<file path="src/rtl/ys_poly_small_ctrl3_pkg.sv">
// Shared constants, FSM encoding and sizing helper for the ys_poly_small mode controllers.
package ys_poly_small_ctrl3_pkg;

  localparam int unsigned NtruN = 509;
  localparam int unsigned DefAw = 8;

  typedef enum logic [1:0] {
    StIdle  = 2'd0,
    StRun   = 2'd1,
    StFlush = 2'd2,
    StDone  = 2'd3
  } state_e;

  function automatic int unsigned ceil_half(input int unsigned x);
    return (x + 1) / 2;
  endfunction

endpackage

</file>
<file path="src/rtl/ys_poly_small_wpipe.sv">
// Depth-stage delay line carrying per-port write valids and addresses to the RAM2 write side.
module ys_poly_small_wpipe #(
  parameter int unsigned Depth = 2,
  parameter int unsigned AW    = 8
) (
  input  logic          clk,
  input  logic          rst_n,
  input  logic          va_i,
  input  logic          vb_i,
  input  logic [AW-1:0] addra_i,
  input  logic [AW-1:0] addrb_i,
  output logic          wea_o,
  output logic          web_o,
  output logic [AW-1:0] addra_o,
  output logic [AW-1:0] addrb_o
);

  logic [Depth-1:0] va_q, va_d, vb_q, vb_d;
  logic [AW-1:0]    addra_q [Depth];
  logic [AW-1:0]    addra_d [Depth];
  logic [AW-1:0]    addrb_q [Depth];
  logic [AW-1:0]    addrb_d [Depth];

  // Addresses only advance alongside a valid, so idle ports keep their last address.
  always_comb begin
    va_d[0]    = va_i;
    vb_d[0]    = vb_i;
    addra_d[0] = va_i ? addra_i : addra_q[0];
    addrb_d[0] = vb_i ? addrb_i : addrb_q[0];
    for (int unsigned k = 1; k < Depth; k++) begin
      va_d[k]    = va_q[k-1];
      vb_d[k]    = vb_q[k-1];
      addra_d[k] = va_q[k-1] ? addra_q[k-1] : addra_q[k];
      addrb_d[k] = vb_q[k-1] ? addrb_q[k-1] : addrb_q[k];
    end
  end

  always_ff @(posedge clk or negedge rst_n) begin
    if (!rst_n) begin
      va_q    <= '0;
      vb_q    <= '0;
      addra_q <= '{default: '0};
      addrb_q <= '{default: '0};
    end else begin
      va_q    <= va_d;
      vb_q    <= vb_d;
      addra_q <= addra_d;
      addrb_q <= addrb_d;
    end
  end

  assign wea_o   = va_q[Depth-1];
  assign web_o   = vb_q[Depth-1];
  assign addra_o = addra_q[Depth-1];
  assign addrb_o = addrb_q[Depth-1];

endmodule

</file>
<file path="src/rtl/ys_poly_small_ctrl3.sv">
// Mode-3 sequencer: streams RAM1 word pairs to the datapath and aligns RAM2 writes to its output.
module ys_poly_small_ctrl3
  import ys_poly_small_ctrl3_pkg::*;
#(
  parameter int unsigned N       = NtruN,
  parameter int unsigned AW      = DefAw,
  parameter int unsigned RD_LAT  = 1,
  parameter int unsigned EXE_LAT = 1
) (
  input  logic          clk,
  input  logic          rst_n,
  input  logic          start,
  output logic          busy,
  output logic          done,
  output logic          ram1_ena,
  output logic          ram1_enb,
  output logic [AW-1:0] ram1_addra,
  output logic [AW-1:0] ram1_addrb,
  output logic          f_ctr,
  output logic          ram2_wea,
  output logic          ram2_web,
  output logic [AW-1:0] ram2_addra,
  output logic [AW-1:0] ram2_addrb
);

  localparam int unsigned W    = ceil_half(N);
  localparam int unsigned B    = ceil_half(W);
  localparam int unsigned PIPE = RD_LAT + EXE_LAT;

  if (W > (32'd1 << AW)) begin : g_aw_check
    $error("ys_poly_small_ctrl3: W words do not fit in AW address bits");
  end

  state_e              state_q, state_d;
  logic [AW-1:0]       j_q, j_d;
  logic [RD_LAT-1:0]   fdly_q, fdly_d;
  logic                run;
  logic                beat0;

  always_ff @(posedge clk or negedge rst_n) begin
    if (!rst_n) begin
      state_q <= StIdle;
      j_q     <= '0;
      fdly_q  <= '0;
    end else begin
      state_q <= state_d;
      j_q     <= j_d;
      fdly_q  <= fdly_d;
    end
  end

  // j counts beats in RUN and is reused as the drain counter in FLUSH.
  always_comb begin
    state_d = state_q;
    j_d     = j_q;
    fdly_d  = RD_LAT'({fdly_q, beat0});
    case (state_q)
      StIdle: begin
        if (start) begin
          state_d = StRun;
          j_d     = '0;
        end
      end
      StRun: begin
        if (j_q == AW'(B - 1)) begin
          state_d = StFlush;
          j_d     = '0;
        end else begin
          j_d = j_q + AW'(1);
        end
      end
      StFlush: begin
        if (j_q == AW'(PIPE - 1)) begin
          state_d = StDone;
          j_d     = '0;
        end else begin
          j_d = j_q + AW'(1);
        end
      end
      StDone:  state_d = StIdle;
      default: state_d = StIdle;
    endcase
  end

  always_comb begin
    run        = (state_q == StRun);
    busy       = run || (state_q == StFlush);
    done       = (state_q == StDone);
    beat0      = run && (j_q == '0);
    ram1_ena   = run;
    ram1_enb   = run && ((2 * 32'(j_q) + 1) < W);
    ram1_addra = run ? {j_q[AW-2:0], 1'b0} : '0;
    ram1_addrb = ram1_enb ? {j_q[AW-2:0], 1'b1} : '0;
    f_ctr      = fdly_q[RD_LAT-1];
  end

  ys_poly_small_wpipe #(
    .Depth(PIPE),
    .AW   (AW)
  ) u_wpipe (
    .clk    (clk),
    .rst_n  (rst_n),
    .va_i   (ram1_ena),
    .vb_i   (ram1_enb),
    .addra_i(ram1_addra),
    .addrb_i(ram1_addrb),
    .wea_o  (ram2_wea),
    .web_o  (ram2_web),
    .addra_o(ram2_addra),
    .addrb_o(ram2_addrb)
  );

endmodule

</file>
<file path="config.mk">
export PLATFORM = asap7
export DESIGN_NAME = ys_poly_small_ctrl3
export DESIGN_NICKNAME = d
export VERILOG_FILES = /design/src/rtl/ys_poly_small_ctrl3_pkg.sv /design/src/rtl/ys_poly_small_wpipe.sv /design/src/rtl/ys_poly_small_ctrl3.sv
export SDC_FILE = /design/constraint.sdc
export NUM_CORES = 1
export LEC_CHECK = 0
export ABC_AREA = 0
export BUFFER_PORTS_ARGS = -buffer_cell BUFx4_ASAP7_75t_R
export CAP_MARGIN = 0
export CORE_ASPECT_RATIO = 1.25
export CORE_MARGIN = 1
export CORE_UTILIZATION = 35
export CORNER = WC
export CTS_CLUSTER_SIZE = 28
export DETAILED_ROUTE_END_ITERATION = 10
export PLACE_DENSITY_LB_ADDON = 0.2
export SYNTH_ARGS = -nofsm -noshare
export SYNTH_HDL_FRONTEND = slang
export SYNTH_HIERARCHICAL = 1
export SYNTH_MINIMUM_KEEP_SIZE = 0
export SYNTH_SLANG_ARGS = --single-unit
</file>
<file path="constraint.sdc">
# times in ps, capacitances in fF
create_clock -name clk -period 840 [get_ports clk]
set_input_delay 84 -clock clk [delete_from_list [all_inputs] [get_ports clk]]
set_output_delay 84 -clock clk [all_outputs]
set_load 5 [all_outputs]
</file>
Word level (Yosys, flattened, before mapping)

Cells that the tools add are included.

Bits in registers: 47
Bits of input ports: 3

Add/sub/neg operators: 2
Eq/ne operators: 8
Magnitude comparators: 1
Reduce and logical (&&, ||, !) cells: 8
Multiplexer cells: 10

Operator list:

| operator                                                               | count |
|---|---|
| 8-bit 2-to-1 mux                                                       | 5 |
| 8-bit one-hot mux with 3 select lines                                  | 1 |
| 9-bit by 1-bit adder with 10-bit output (second input constant)        | 1 |
| 10-bit by 8-bit < comparator with 1-bit output (second input constant) | 1 |
| 8-bit by 1-bit adder with 8-bit output (second input constant)         | 1 |
| 8-bit by 1-bit == test with 1-bit output (second input constant)       | 1 |
| 8-bit by 7-bit == test with 1-bit output (second input constant)       | 1 |
| 8-bit zero test                                                        | 1 |
| 2-bit one-hot mux with 4 select lines                                  | 1 |
| 2-bit 2-to-1 mux                                                       | 3 |
| 2-bit != test (second input constant)                                  | 3 |
| 2-bit == test (second input constant)                                  | 2 |
| 3-bit AND reduction                                                    | 1 |
| 3-bit nonzero test                                                     | 1 |
| 2-bit by 1-bit == test with 1-bit output (second input constant)       | 1 |
| 1-bit logical AND                                                      | 2 |
| 2-bit zero test                                                        | 1 |
| 2-bit AND reduction                                                    | 1 |
| 1-bit logical OR                                                       | 1 |

Depth between registers and ports, before layout

Gate-level depths: netlist of run 1.

Depth in word-level cells: 4
Gate-level depth with buffers: 10
Gate-level depth less buffers: 6

Cells and area by module

Netlist of run 1, hierarchy kept.

By module, submodules not included:

| module              | times used | cells an instance | area each (um2) |
|---|---|---|---|
| ys_poly_small_wpipe | 1          | 145               | 22.978 |
| ys_poly_small_ctrl3 | 1          | 99                | 12.291 |

Least setup slack after synthesis of run 1

Ideal clock, no wire load.

Kind: reg2reg
From: register j_q[2]
To: register u_wpipe/addrb_q[13] (netlist bit)
Stages on the path, launching flop included: 11
Path slack: 320.6 ps
Data arrival time: 484.2 ps
Path buffers: 4
Library setup time: 35.2 ps
Required time: 804.8 ps
Clock period less this slack: 519.4 ps
Cells stage by stage: DFFASRHQNx1 > BUFx6f > OR4x1 > NOR2x1 > OR3x1 > BUFx2 > INVx1 > BUFx6f > BUFx12f > NOR2x1 > AO21x1

Longest elaborated chain between the ends: 4

RTL lines:

| element                                            | RTL line                  | RTL |
|---|---|---|
| start: declaration                                 | ys_poly_small_ctrl3.sv:35 | `logic [AW-1:0] j_q, j_d;` |
| start signal: assignment                           | ys_poly_small_ctrl3.sv:47 | `j_q <= j_d;` |
| 9-bit by 1-bit adder with 10-bit output (*)        | ys_poly_small_ctrl3.sv:91 | `ram1_enb = run && ((2 * 32'(j_q) + 1) < W);` |
| 10-bit by 8-bit < comparator with 1-bit output (*) | ys_poly_small_ctrl3.sv:91 |  |
| 1-bit logical AND (*)                              | ys_poly_small_ctrl3.sv:91 |  |
| via ram1_enb                                       | ys_poly_small_ctrl3.sv:16 | `output logic ram1_enb,` |
| 8-bit 2-to-1 mux                                   | ys_poly_small_ctrl3.sv:93 | `ram1_addrb = ram1_enb ? {j_q[AW-2:0], 1'b1} : '0;` |
| end signal: assignment                             | ys_poly_small_wpipe.sv:48 | `addrb_q <= addrb_d;` |
| end: declaration                                   | ys_poly_small_wpipe.sv:21 | `logic [AW-1:0] addrb_q [Depth];` |

The timed path passes the listed nets; every way through them passes the cells marked *.
A chain may end at the register's enable or synchronous reset.

Final worst setup path of run 1

From: register j_q[0]
To: output port ram1_addrb[0]

Longest elaborated chain between the ends: 4

RTL lines:

| element                                        | RTL line                  | RTL |
|---|---|---|
| 9-bit by 1-bit adder with 10-bit output        | ys_poly_small_ctrl3.sv:91 |  |
| 10-bit by 8-bit < comparator with 1-bit output | ys_poly_small_ctrl3.sv:91 |  |
| 1-bit logical AND                              | ys_poly_small_ctrl3.sv:91 |  |
| 8-bit 2-to-1 mux                               | ys_poly_small_ctrl3.sv:93 |  |
| end: declaration                               | ys_poly_small_ctrl3.sv:18 | `output logic [AW-1:0] ram1_addrb,` |

Every way passes these cells.

==> out/metrics.csv, run 1 <==
stage,metric,value,unit
synth,async_reset_ff_share,100,%
global_routing,grt-ovfl-total,0,
synth,synth_comb_area_leader,simple AND/OR/NAND/NOR gates,
synth,synth-simple-area-share,21.0,%
die,die_y,13.2,um
synth,synthTopCellsByArea,"DFFASRHQNx1 51%, NOR2x1 7.7%, NAND2x1 6.0%",
critical_path,end_kind,primary output,
sta,setup_tns,0,ps
sta,slew_viol_final,0,
place,place.detailed.hpwl,421,um
critical_path,cp.arrival,595,ps
clock_tree,cts_resized,0,
die,ios,42,
synth,synth_flop_cell,DFFASRHQNx1,
critical_path,slowest_delay,138,ps
clock_tree,cts_num_sinks,47,
synth,ys_seq_area_share,50.5,%
synth,yosysMostFrequentCell,DFFASRHQNx1,
synth,synth_area_per_cell,0.145,um2
synth,synth_commonest_cells,"47 x DFFASRHQNx1, 31 x INVx1, 31 x NOR2x1",
drt,wl_m3,274,um
sta,finalSetupViolCount,0,
die,fp.dieW,11.0,um
sta,timing.fmax,1470,MHz
synth,ys_types,31,
clock_tree,cts_tree,done,
clock_tree,postCtsSetupBuffers,0,
drt,drc,0,
drt,viasPerCell,5.26,
outcome,status,"complete, no violations",
synth,synth_cells,244,
die,core-area,98.6,um2
global_routing,grt_pass1_wl,911,um
pwr,finalPower,273,uW
place,io_buffers,40,
critical_path,critPathTopFamily,simple AND/OR/NAND/NOR gates,
drt,vias,2047,
pwr,p_leak,399,nW
die,die_area,145,um2
drt,wl_per_cell,1.41,um
critical_path,crit_buf_inv,3,
clock_tree,clkTransAtPathRegs,39,ps
clock_tree,clkLatencyLatePin,83,ps
sta,post-route-period-util,80.8,%
synth,syn_area,35.3,um2
clock_tree,cts_hold_buf,0,
global_routing,track_usage,4.88,%
critical_path,critPathMaxFanout,20,
critical_path,critPathKind,reg -> out,
drt,dr_wl_m4,38,um
sta,maxSlewHeadroom,47.9,%
global_routing,grt_max_degree,48,
worst_hold_path,hold_path_class,in -> async,
pwr,peakVddDrop,1780,uV
synth,synth_compound_area_share,12.7,%
critical_path,crit_slowest_cell,DFFASRHQNx1,
clock_tree,cts_root_buffer,BUFx4,
critical_path,critPathLaunchType,register,
die,start_util,35.8,%
layout,sequential_cell_area,17.8,um2
sta,worst_pin_slew,167,ps
layout,area_delta_synth_final,16.5,%
sta,finalHoldViolCount,0,
sta,rsz0062_at_grt,false,
clock_tree,htree_levels,2,
critical_path,critical_path_required,756,ps
synth,ys_ff_latch,47,
synth,synth_fa_ha_area_share,0,%
job,maxCapViolCount,0,
layout,nNetsFinal,309,
pwr,p_per_area,6640,nW/um2
layout,nFillCells,525,
clock_tree,cts_buffers,5,
layout,layout-drive-gt1-share,28.7,%
synth,synth_warnings,33,
drt,firstDrtPassIters,2,
layout,diodes,0,
die,rows,41,
drt,wl_m2,215,um
critical_path,cp_cell_sequence,OR4x1 > NOR2x1 > OR3x1 > INVx1 > BUFx2 > BUFx4,
drt,drtIter0Drc,30,
critical_path,rrSetupSlack,319,ps
drt,ant_nets,0,
drt,wirelength,549,um
clock_tree,clockBufferDepth,2,
place,gp_congestion,0.502,
layout,multi_input_comb_area,12.2,um2
sta,fin_crit,679,ps
synth,synth_largest_area_cell,DFFASRHQNx1,
synth,synth_top_area_share,50.5,%
global_routing,first_global_vias,1883,
sta,fin_skew,6.07,ps
synth,synth_xor_area_share,0.909,%
[worst reg2reg max path, stage by stage, from the launching register on]
cell	delay, ps
DFFASRHQNx1	138
OR4x1	85
NOR2x1	36
OR3x1	80
INVx1	27
BUFx2	72
NOR2x1	26
AO21x1	30
[state kept, by name, summed over array words and instances, names as in the netlist]
register and cells:
u_wpipe/addra_o 8, u_wpipe/addrb_o 8, u_wpipe/vb_q 2, u_wpipe/va_q 2, state_q 2, u_wpipe/addra_q 8, f_ctr 1, u_wpipe/addrb_q 8
j_q 8
[area by class of cell]
| class | instances | area share [%] |
|---|---|---|
| clock buffers | 6 | 1.42 |
| flip-flops and latches | 47 | 43.4 |
| inverters | 34 | 3.98 |
| multi-input cells | 128 | 29.7 |
| repair buffers | 41 | 10.1 |
| well taps | 82 | 5.82 |
| tie cells | 49 | 5.22 |
| clock inverters | 2 | 0.355 |
[routing by layer]
| layer | vias to the layer above | part of all wire (%) | global-route usage (%) |
|---|---|---|---|
| M1 | 808 | - | - |
| M2 | 1130 | 39 | 10.1 |
| M3 | 81 | 50 | 9.87 |
| M4 | 28 | 6.9 | 2.10 |
| M5 | 0 | 3.8 | 1.94 |
| M6 | 0 | 0 | 0 |
| M7 | - | 0 | 0 |
[cells by family after synthesis]
group	Yosys count
and+or+nand+nor	81
buffers and inverters	66
DFF	47
AOI/OAI and AO/OA	45
other	3
xor gates and xnor gates	2
[layout by cell type (no fill, tap or decap)]
cell	n
OR4x1	2
AO21x1	17
AOI21x1	2
OR2x2	2
OR4x2	2
AND3x1	7
OAI21x1	3
NAND2x1	24
BUFx2	2
AO21x2	2
OA21x2	19
BUFx4	45
XNOR2x2	2
TIEHIx1	47
OR3x1	5
INVx3	2
NOR3x1	1
DFFASRHQNx1	47
INVx1	31
AO22x2	1
NOR2x1	31
INVx5	1
INVx4	2
NAND2x2	1
AND2x2	3
OR5x2	1
OA211x2	1
OR2x4	2
TIELOx1	2
[metrics by stage]
stage | utilization [%] | instances | hold slack (ps) | instance area, um2 | setup slack (ps)
2_1_floorplan | - | 290 | 55.8 | 37.3 | 321
3_3_place_gp | 40.9 | 381 | 98.2 | 40.3 | 264
3_5_place_dp | 40.9 | 381 | 100 | 40.3 | 257
4_1_cts | 41.6 | 389 | 27.3 | 41.1 | 158
5_1_grt | 41.6 | 389 | 25.9 | 41.1 | 131
6_report | 41.6 | 389 | 26.3 | 41.1 | 161
[power breakdown]
group,internal (mW),switching (mW),total (mW)
logic,0.0668,0.0845,0.152
clock network,0.0101,0.0162,0.0263
registers,0.0775,0.0172,0.0948
total,0.154,0.118,0.273
[final timing paths]
kind                                           start  cells after the start                              to
min                                            rst_n                      1  u_wpipe/addrb_o[1]$_DFFE_PN0P_
min in group clk                               start                      3              j_q[7]$_DFFE_PN0P_
min reg2reg                u_wpipe/vb_q[0]$_DFF_PN0_                      1       u_wpipe/vb_q[1]$_DFF_PN0_
max reg2reg                       j_q[0]$_DFFE_PN0P_                      7  u_wpipe/addrb_q[9]$_DFFE_PN0P_
max in group asynchronous                      rst_n                      1              j_q[5]$_DFFE_PN0P_
max                               j_q[0]$_DFFE_PN0P_                      6                   ram1_addrb[0]
Power figures use the tool's default switching activity.
==> inputs of run 2 (changes only) <==
==> constraint.sdc (replaced) <==
# times in ps, capacitances in fF
create_clock -name clk -period 550 [get_ports clk]
set_input_delay 55 -clock clk [delete_from_list [all_inputs] [get_ports clk]]
set_output_delay 55 -clock clk [all_outputs]
set_load 5 [all_outputs]
==> out/metrics.csv, run 2 (synthesis results as in run 1) <==
stage,metric,value,unit,change
critical_path,cp.arrival,467,ps,was 595 ps
critical_path,end_kind,primary output,,unchanged
drt,dr_wl_m4,32,um,was 38 um
global_routing,grt_max_degree,48,,unchanged
clock_tree,clkLatencyLatePin,83,ps,about the same
place,pre_cts_ws,120,ps,was 257 ps
clock_tree,cts_root_buffer,BUFx4,,unchanged
layout,nFillCells,541,,was 525
clock_tree,cts_resized,0,,unchanged
critical_path,r2r-start,j_q[2]$_DFFE_PN0P_,,was j_q[0]$_DFFE_PN0P_
global_routing,first_global_vias,1979,,was 1883
drt,ant_nets,0,,unchanged
layout,area_delta_synth_final,19.4,%,was 16.5%
critical_path,crit_top_cell,NOR2x1,,
critical_path,rrSetupSlack,117,ps,was 319 ps
critical_path,crit_path_start,j_q[2]$_DFFE_PN0P_,,was j_q[0]$_DFFE_PN0P_
die,die_y,13.2,um,unchanged
pwr,finalPower,431,uW,was 273 uW
die,ios,42,,unchanged
sta,finalHoldViolCount,0,,unchanged
place,gp_congestion,0.504,,was 0.502
sta,maxSlewHeadroom,48.8,%,was 47.9%
sta,slew_viol_final,0,,unchanged
worst_hold_path,hold_path_class,in -> async,,unchanged
critical_path,crit_buf_inv,2,,was 3
critical_path,critPathTopFamily,simple AND/OR/NAND/NOR gates,,unchanged
sta,fin_crit,522,ps,
global_routing,grt_pass1_wl,970,um,was 911 um
critical_path,crit_slowest_cell,DFFASRHQNx1,,unchanged
sta,worst_pin_slew,164,ps,was 167 ps
sta,rsz0062_at_grt,false,,unchanged
clock_tree,cts_num_sinks,47,,unchanged
global_routing,track_usage,5.21,%,was 4.88%
sta,finalSetupViolCount,0,,unchanged
drt,wl_m3,294,um,was 274 um
sta,post-route-period-util,94.9,%,
layout,fin_area,42.1,um2,was 41.1 um2
outcome,status,"complete, no violations",,unchanged
drt,drc,0,,unchanged
drt,wl_per_cell,1.43,um,was 1.41 um
layout,layout_common_cells,"47 x DFFASRHQNx1, 47 x TIEHIx1, 45 x BUFx4",,unchanged
critical_path,critical_path_required,495,ps,was 756 ps
layout,layout-drive-gt1-share,31.3,%,was 28.7%
critical_path,critPathMaxFanout,7,,was 20
critical_path,slowest_delay,99,ps,was 138 ps
drt,firstDrtPassIters,3,,was 2
clock_tree,clockBufferDepth,2,,unchanged
sta,setup_tns,0,ps,unchanged
clock_tree,cts_buffers,5,,unchanged
clock_tree,cts_tree,done,,unchanged
die,rows,41,,unchanged
die,core-area,98.6,um2,unchanged
clock_tree,htree_levels,2,,unchanged
place,place.detailed.hpwl,448,um,was 421 um
critical_path,critPathLaunchType,register,,unchanged
layout,diodes,0,,unchanged
sta,fin_ws,28.0,ps,was 161 ps
drt,viasPerCell,5.20,,was 5.26
layout,fin_cells,401,,was 389
sta,fin_skew,5.73,ps,was 6.07 ps
die,start_util,35.8,%,unchanged
drt,wl_m2,225,um,was 215 um
place,dpl_cell_area,41.1,um2,was 40.3 um2
critical_path,critPathKind,reg -> out,,unchanged
place,place_inst,392,,was 381
drt,wirelength,574,um,was 549 um
layout,nNetsFinal,321,,was 309
global_routing,grt-ovfl-total,0,,unchanged
layout,multi_input_comb_area,12.2,um2,unchanged
pwr,peakVddDrop,2520,uV,was 1780 uV
critical_path,cp_cell_sequence,OR4x1 > NOR2x1 > OR3x1 > BUFx2 > NOR2x1 > BUFx4,,was OR4x1 > NOR2x1 > OR3x1 > INVx1 > BUFx2 > BUFx4
job,maxCapViolCount,0,,unchanged
drt,vias,2085,,was 2047
pwr,p_leak,417,nW,was 399 nW
pwr,p_per_area,10200,nW/um2,was 6640 nW/um2
die,die_area,145,um2,unchanged
layout,sequential_cell_area,17.8,um2,unchanged
die,fp.dieW,11.0,um,unchanged
sta,timing.fmax,1920,MHz,
clock_tree,clkTransAtPathRegs,42,ps,was 39 ps
place,io_buffers,40,,unchanged
drt,drtIter0Drc,8,,was 30
==> run 2: changes by cell type in the layout (fill, tap and decap cells not counted) <==
cell	before	now
BUFx10	0	1
BUFx2	2	13
INVx3	2	1
INVx5	1	2
==> run 2: final timing paths <==
kind | to | cells past startpoint
max | ram1_addrb[4] | 6
min | u_wpipe/addrb_o[0]$_DFFE_PN0P_ | 2
max reg2reg | u_wpipe/addrb_q[12]$_DFFE_PN0P_ | 7
min reg2reg | u_wpipe/addra_o[5]$_DFFE_PN0P_ | 2
max in group asynchronous | f_ctr$_DFF_PN0_ | 2
min in group clk | j_q[7]$_DFFE_PN0P_ | 3
==> run 2: final cells by class <==
cell class,instances,share of cell area [%]
Sequential cell,47,42.3
Multi-Input combinational cell,128,29.0
Timing Repair Buffer,53,11.9
Tap cell,82,5.68
Tie cell,49,5.09
Inverter,34,3.88
Clock buffer,6,1.70
Clock inverter,2,0.416
==> run 2: routing by layer <==
layer	vias up	global-route usage, %	share of wire [%]
M7	-	0	0
M1	832	-	-
M2	1145	11.2	39
M3	78	10.7	51
M5	0	1.97	3.7
M4	30	1.74	5.6
M6	0	0	0
==> run 2: power breakdown <==
part / switching [mW] / total (mW) / internal [mW]
clock network: 0.0257 / 0.0461 / 0.0204
logic: 0.140 / 0.248 / 0.108
registers: 0.0182 / 0.137 / 0.118
==> run 2: per-stage QoR <==
step / hold WS (ps) / utilization [%]
2_1_floorplan: 26.8 / -
3_3_place_gp: 99.0 / 41.7
3_5_place_dp: 99.9 / 41.7
4_1_cts: 19.5 / 42.7
5_1_grt: 18.3 / 42.7
6_report: 17.5 / 42.7
==> run 2: repair_timing <==
item	4_1_cts	5_1_grt
hold endpoints to repair	25	0
hold buffers	1	0
setup buffers	0	0
==> inputs of run 3 (changes only) <==
--- a/config.mk
+++ b/config.mk
@@ -15,6 +15,7 @@
 export CTS_CLUSTER_SIZE = 28
 export DETAILED_ROUTE_END_ITERATION = 10
 export PLACE_DENSITY_LB_ADDON = 0.2
+export REMOVE_ABC_BUFFERS = 1
 export SYNTH_ARGS = -nofsm -noshare
 export SYNTH_HDL_FRONTEND = slang
 export SYNTH_HIERARCHICAL = 1
==> out/metrics.csv, run 3 (synthesis results as in run 1) <==
stage,metric,value,unit,change
outcome,status,"complete, no violations",,unchanged
global_routing,grt-ovfl-total,0,,unchanged
clock_tree,cts_buffers,5,,unchanged
place,place_inst,391,,was 392
critical_path,reg2regPathDepth,7,,unchanged
critical_path,rrSetupSlack,127,ps,was 117 ps
pwr,finalPower,435,uW,was 431 uW
critical_path,cp.arrival,467,ps,about the same
pwr,switching_power,184,uW,about the same
drt,vias,2131,,was 2085
global_routing,grt_max_degree,48,,unchanged
place,dpl_cell_area,41.1,um2,unchanged
pwr,sw_frac_of_total,42.2,%,was 42.7%
place,io_buffers,40,,unchanged
pwr,p_int,251,uW,was 247 uW
layout,diodes,0,,unchanged
global_routing,first_global_vias,2048,,was 1979
layout,final_util,42.8,%,was 42.7%
drt,drc,0,,unchanged
layout,area_delta_synth_final,19.6,%,was 19.4%
critical_path,end_kind,primary output,,unchanged
die,rows,41,,unchanged
layout,layout-drive-gt1-share,31.1,%,was 31.3%
clock_tree,cts_tree,done,,unchanged
global_routing,track_usage,5.12,%,was 5.21%
drt,firstDrtPassIters,3,,unchanged
place,pre_cts_ws,125,ps,was 120 ps
drt,viasPerCell,5.33,,was 5.20
die,start_util,35.8,%,unchanged
sta,fin_skew,4.98,ps,was 5.73 ps
drt,drtIter0Drc,41,,was 8
critical_path,critical_path_required,495,ps,about the same
layout,fin_area,42.2,um2,was 42.1 um2
pwr,clkPwrFrac,11.2,%,was 10.7%
layout,nNetsFinal,320,,was 321
drt,ant_nets,0,,unchanged
drt,wl_m3,312,um,was 294 um
layout,fin_cells,400,,was 401
worst_hold_path,hold_path_class,in -> async,,unchanged
drt,wl_m2,217,um,was 225 um
clock_tree,clkLatencyLatePin,82,ps,was 83 ps
die,die_y,13.2,um,unchanged
sta,rsz0062_at_grt,false,,unchanged
pwr,combPwrFrac,57.4,%,was 57.6%
place,place.detailed.hpwl,446,um,was 448 um
critical_path,critPathLaunchType,register,,unchanged
sta,slew_viol_final,0,,unchanged
clock_tree,cts_root_buffer,BUFx4,,unchanged
sta,maxSlewHeadroom,46.3,%,was 48.8%
sta,fin_ws,28.2,ps,was 28.0 ps
sta,finalHoldViolCount,0,,unchanged
pwr,peakVddDrop,2740,uV,was 2520 uV
sta,fin_crit,522,ps,about the same
die,fp.dieW,11.0,um,unchanged
layout,multi_input_comb_area,12.2,um2,unchanged
critical_path,reg2reg_to,u_wpipe/addrb_q[11]$_DFFE_PN0P_,,was u_wpipe/addrb_q[12]$_DFFE_PN0P_
clock_tree,clkTransAtPathRegs,40,ps,was 42 ps
die,die_area,145,um2,unchanged
sta,finalSetupViolCount,0,,unchanged
clock_tree,htree_levels,2,,unchanged
drt,wl_per_cell,1.46,um,was 1.43 um
global_routing,grt_pass1_wl,957,um,was 970 um
die,ios,42,,unchanged
place,gp_congestion,0.512,,was 0.504
sta,worst_pin_slew,172,ps,was 164 ps
clock_tree,cts_num_sinks,47,,unchanged
clock_tree,cts_resized,0,,unchanged
die,core-area,98.6,um2,unchanged
layout,layout_common_cells,"47 x DFFASRHQNx1, 47 x TIEHIx1, 45 x BUFx4",,unchanged
sta,post-route-period-util,94.9,%,about the same
critical_path,r2r-start,j_q[2]$_DFFE_PN0P_,,unchanged
sta,setup_tns,0,ps,unchanged
drt,wirelength,582,um,was 574 um
drt,dr_wl_m4,25,um,was 32 um
layout,sequential_cell_area,17.8,um2,unchanged
pwr,p_per_area,10300,nW/um2,was 10200 nW/um2
critical_path,critPathMaxFanout,7,,unchanged
pwr,p_seq_share,31.4,%,was 31.7%
pwr,p_leak,419,nW,was 417 nW
sta,timing.fmax,1920,MHz,about the same
sta,hold_slack,16.5,ps,was 17.5 ps
clock_tree,clockBufferDepth,2,,unchanged
layout,nFillCells,545,,was 541
job,maxCapViolCount,0,,unchanged
critical_path,critPathKind,reg -> out,,unchanged
-- run 3: cell types whose count changed in the layout (fill, tap and decap cells not counted) --
cell    previous run  this run
BUFx2             13        11
BUFx6f             0         1
BUFx8              0         1
INVx5              2         1
-- run 3: layout make-up --
| type | instances | share of cell area [%] |
|---|---|---|
| tap | 82 | 5.67 |
| timing repair buffer | 52 | 11.9 |
| inverter | 34 | 3.87 |
| sequential | 47 | 42.2 |
| tie | 49 | 5.08 |
| multi-input combinational | 128 | 28.9 |
| clock inverter | 1 | 0.173 |
| clock buffer | 7 | 2.11 |
-- run 3: how the worst max path moves through the flow --
| stage | start | end | slack (ps) | cells after the start |
|---|---|---|---|---|
| after detailed placement | j_q[2]$_DFFE_PN0P_ | ram1_addrb[4] | 125 | 6 |
| final | j_q[2]$_DFFE_PN0P_ | ram1_addrb[7] | 28 | 6 |
| after global routing | j_q[2]$_DFFE_PN0P_ | ram1_addrb[4] | 9 | 6 |
| after CTS | j_q[2]$_DFFE_PN0P_ | ram1_addrb[4] | 27 | 6 |
| after global placement | j_q[2]$_DFFE_PN0P_ | ram1_addrb[1] | 131 | 6 |
| after floorplan | state_q[0]$_DFFE_PN0P_ | u_wpipe/addrb_q[14]$_DFFE_PN0P_ | -36 | 6 |
-- run 3: timing repair --
item / in CTS / in global routing
endpoints found under the hold margin: 4 / 0
hold buffers: 1 / 0
setup buffers: 0 / 0
-- run 3: power groups by stage --
stage / combinational (mW) / clock (mW) / sequential [mW]
2_1_floorplan: 0.173 / 0 / 0.144
3_3_place_gp: 0.252 / 0 / 0.139
3_5_place_dp: 0.252 / 0 / 0.139
4_1_cts: 0.253 / 0.0499 / 0.137
5_1_grt: 0.262 / 0.0520 / 0.138
6_report: 0.250 / 0.0487 / 0.136
-- run 3: critical path, stage by stage, from the launching register on --
cell	delay (ps)
DFFASRHQNx1	99
OR4x1	78
NOR2x1	34
OR3x1	35
BUFx2	53
NOR2x1	31
BUFx4	53
-- run 3: layer usage --
| metal | GRT usage (%) | up-vias | share of wire (%) |
|---|---|---|---|
| M7 | 0 | - | 0 |
| M6 | 0 | 0 | 0 |
| M5 | 2.44 | 0 | 4.6 |
| M4 | 1.32 | 33 | 4.3 |
| M3 | 11.1 | 75 | 54 |
| M2 | 10.1 | 1193 | 37 |
| M1 | - | 830 | - |
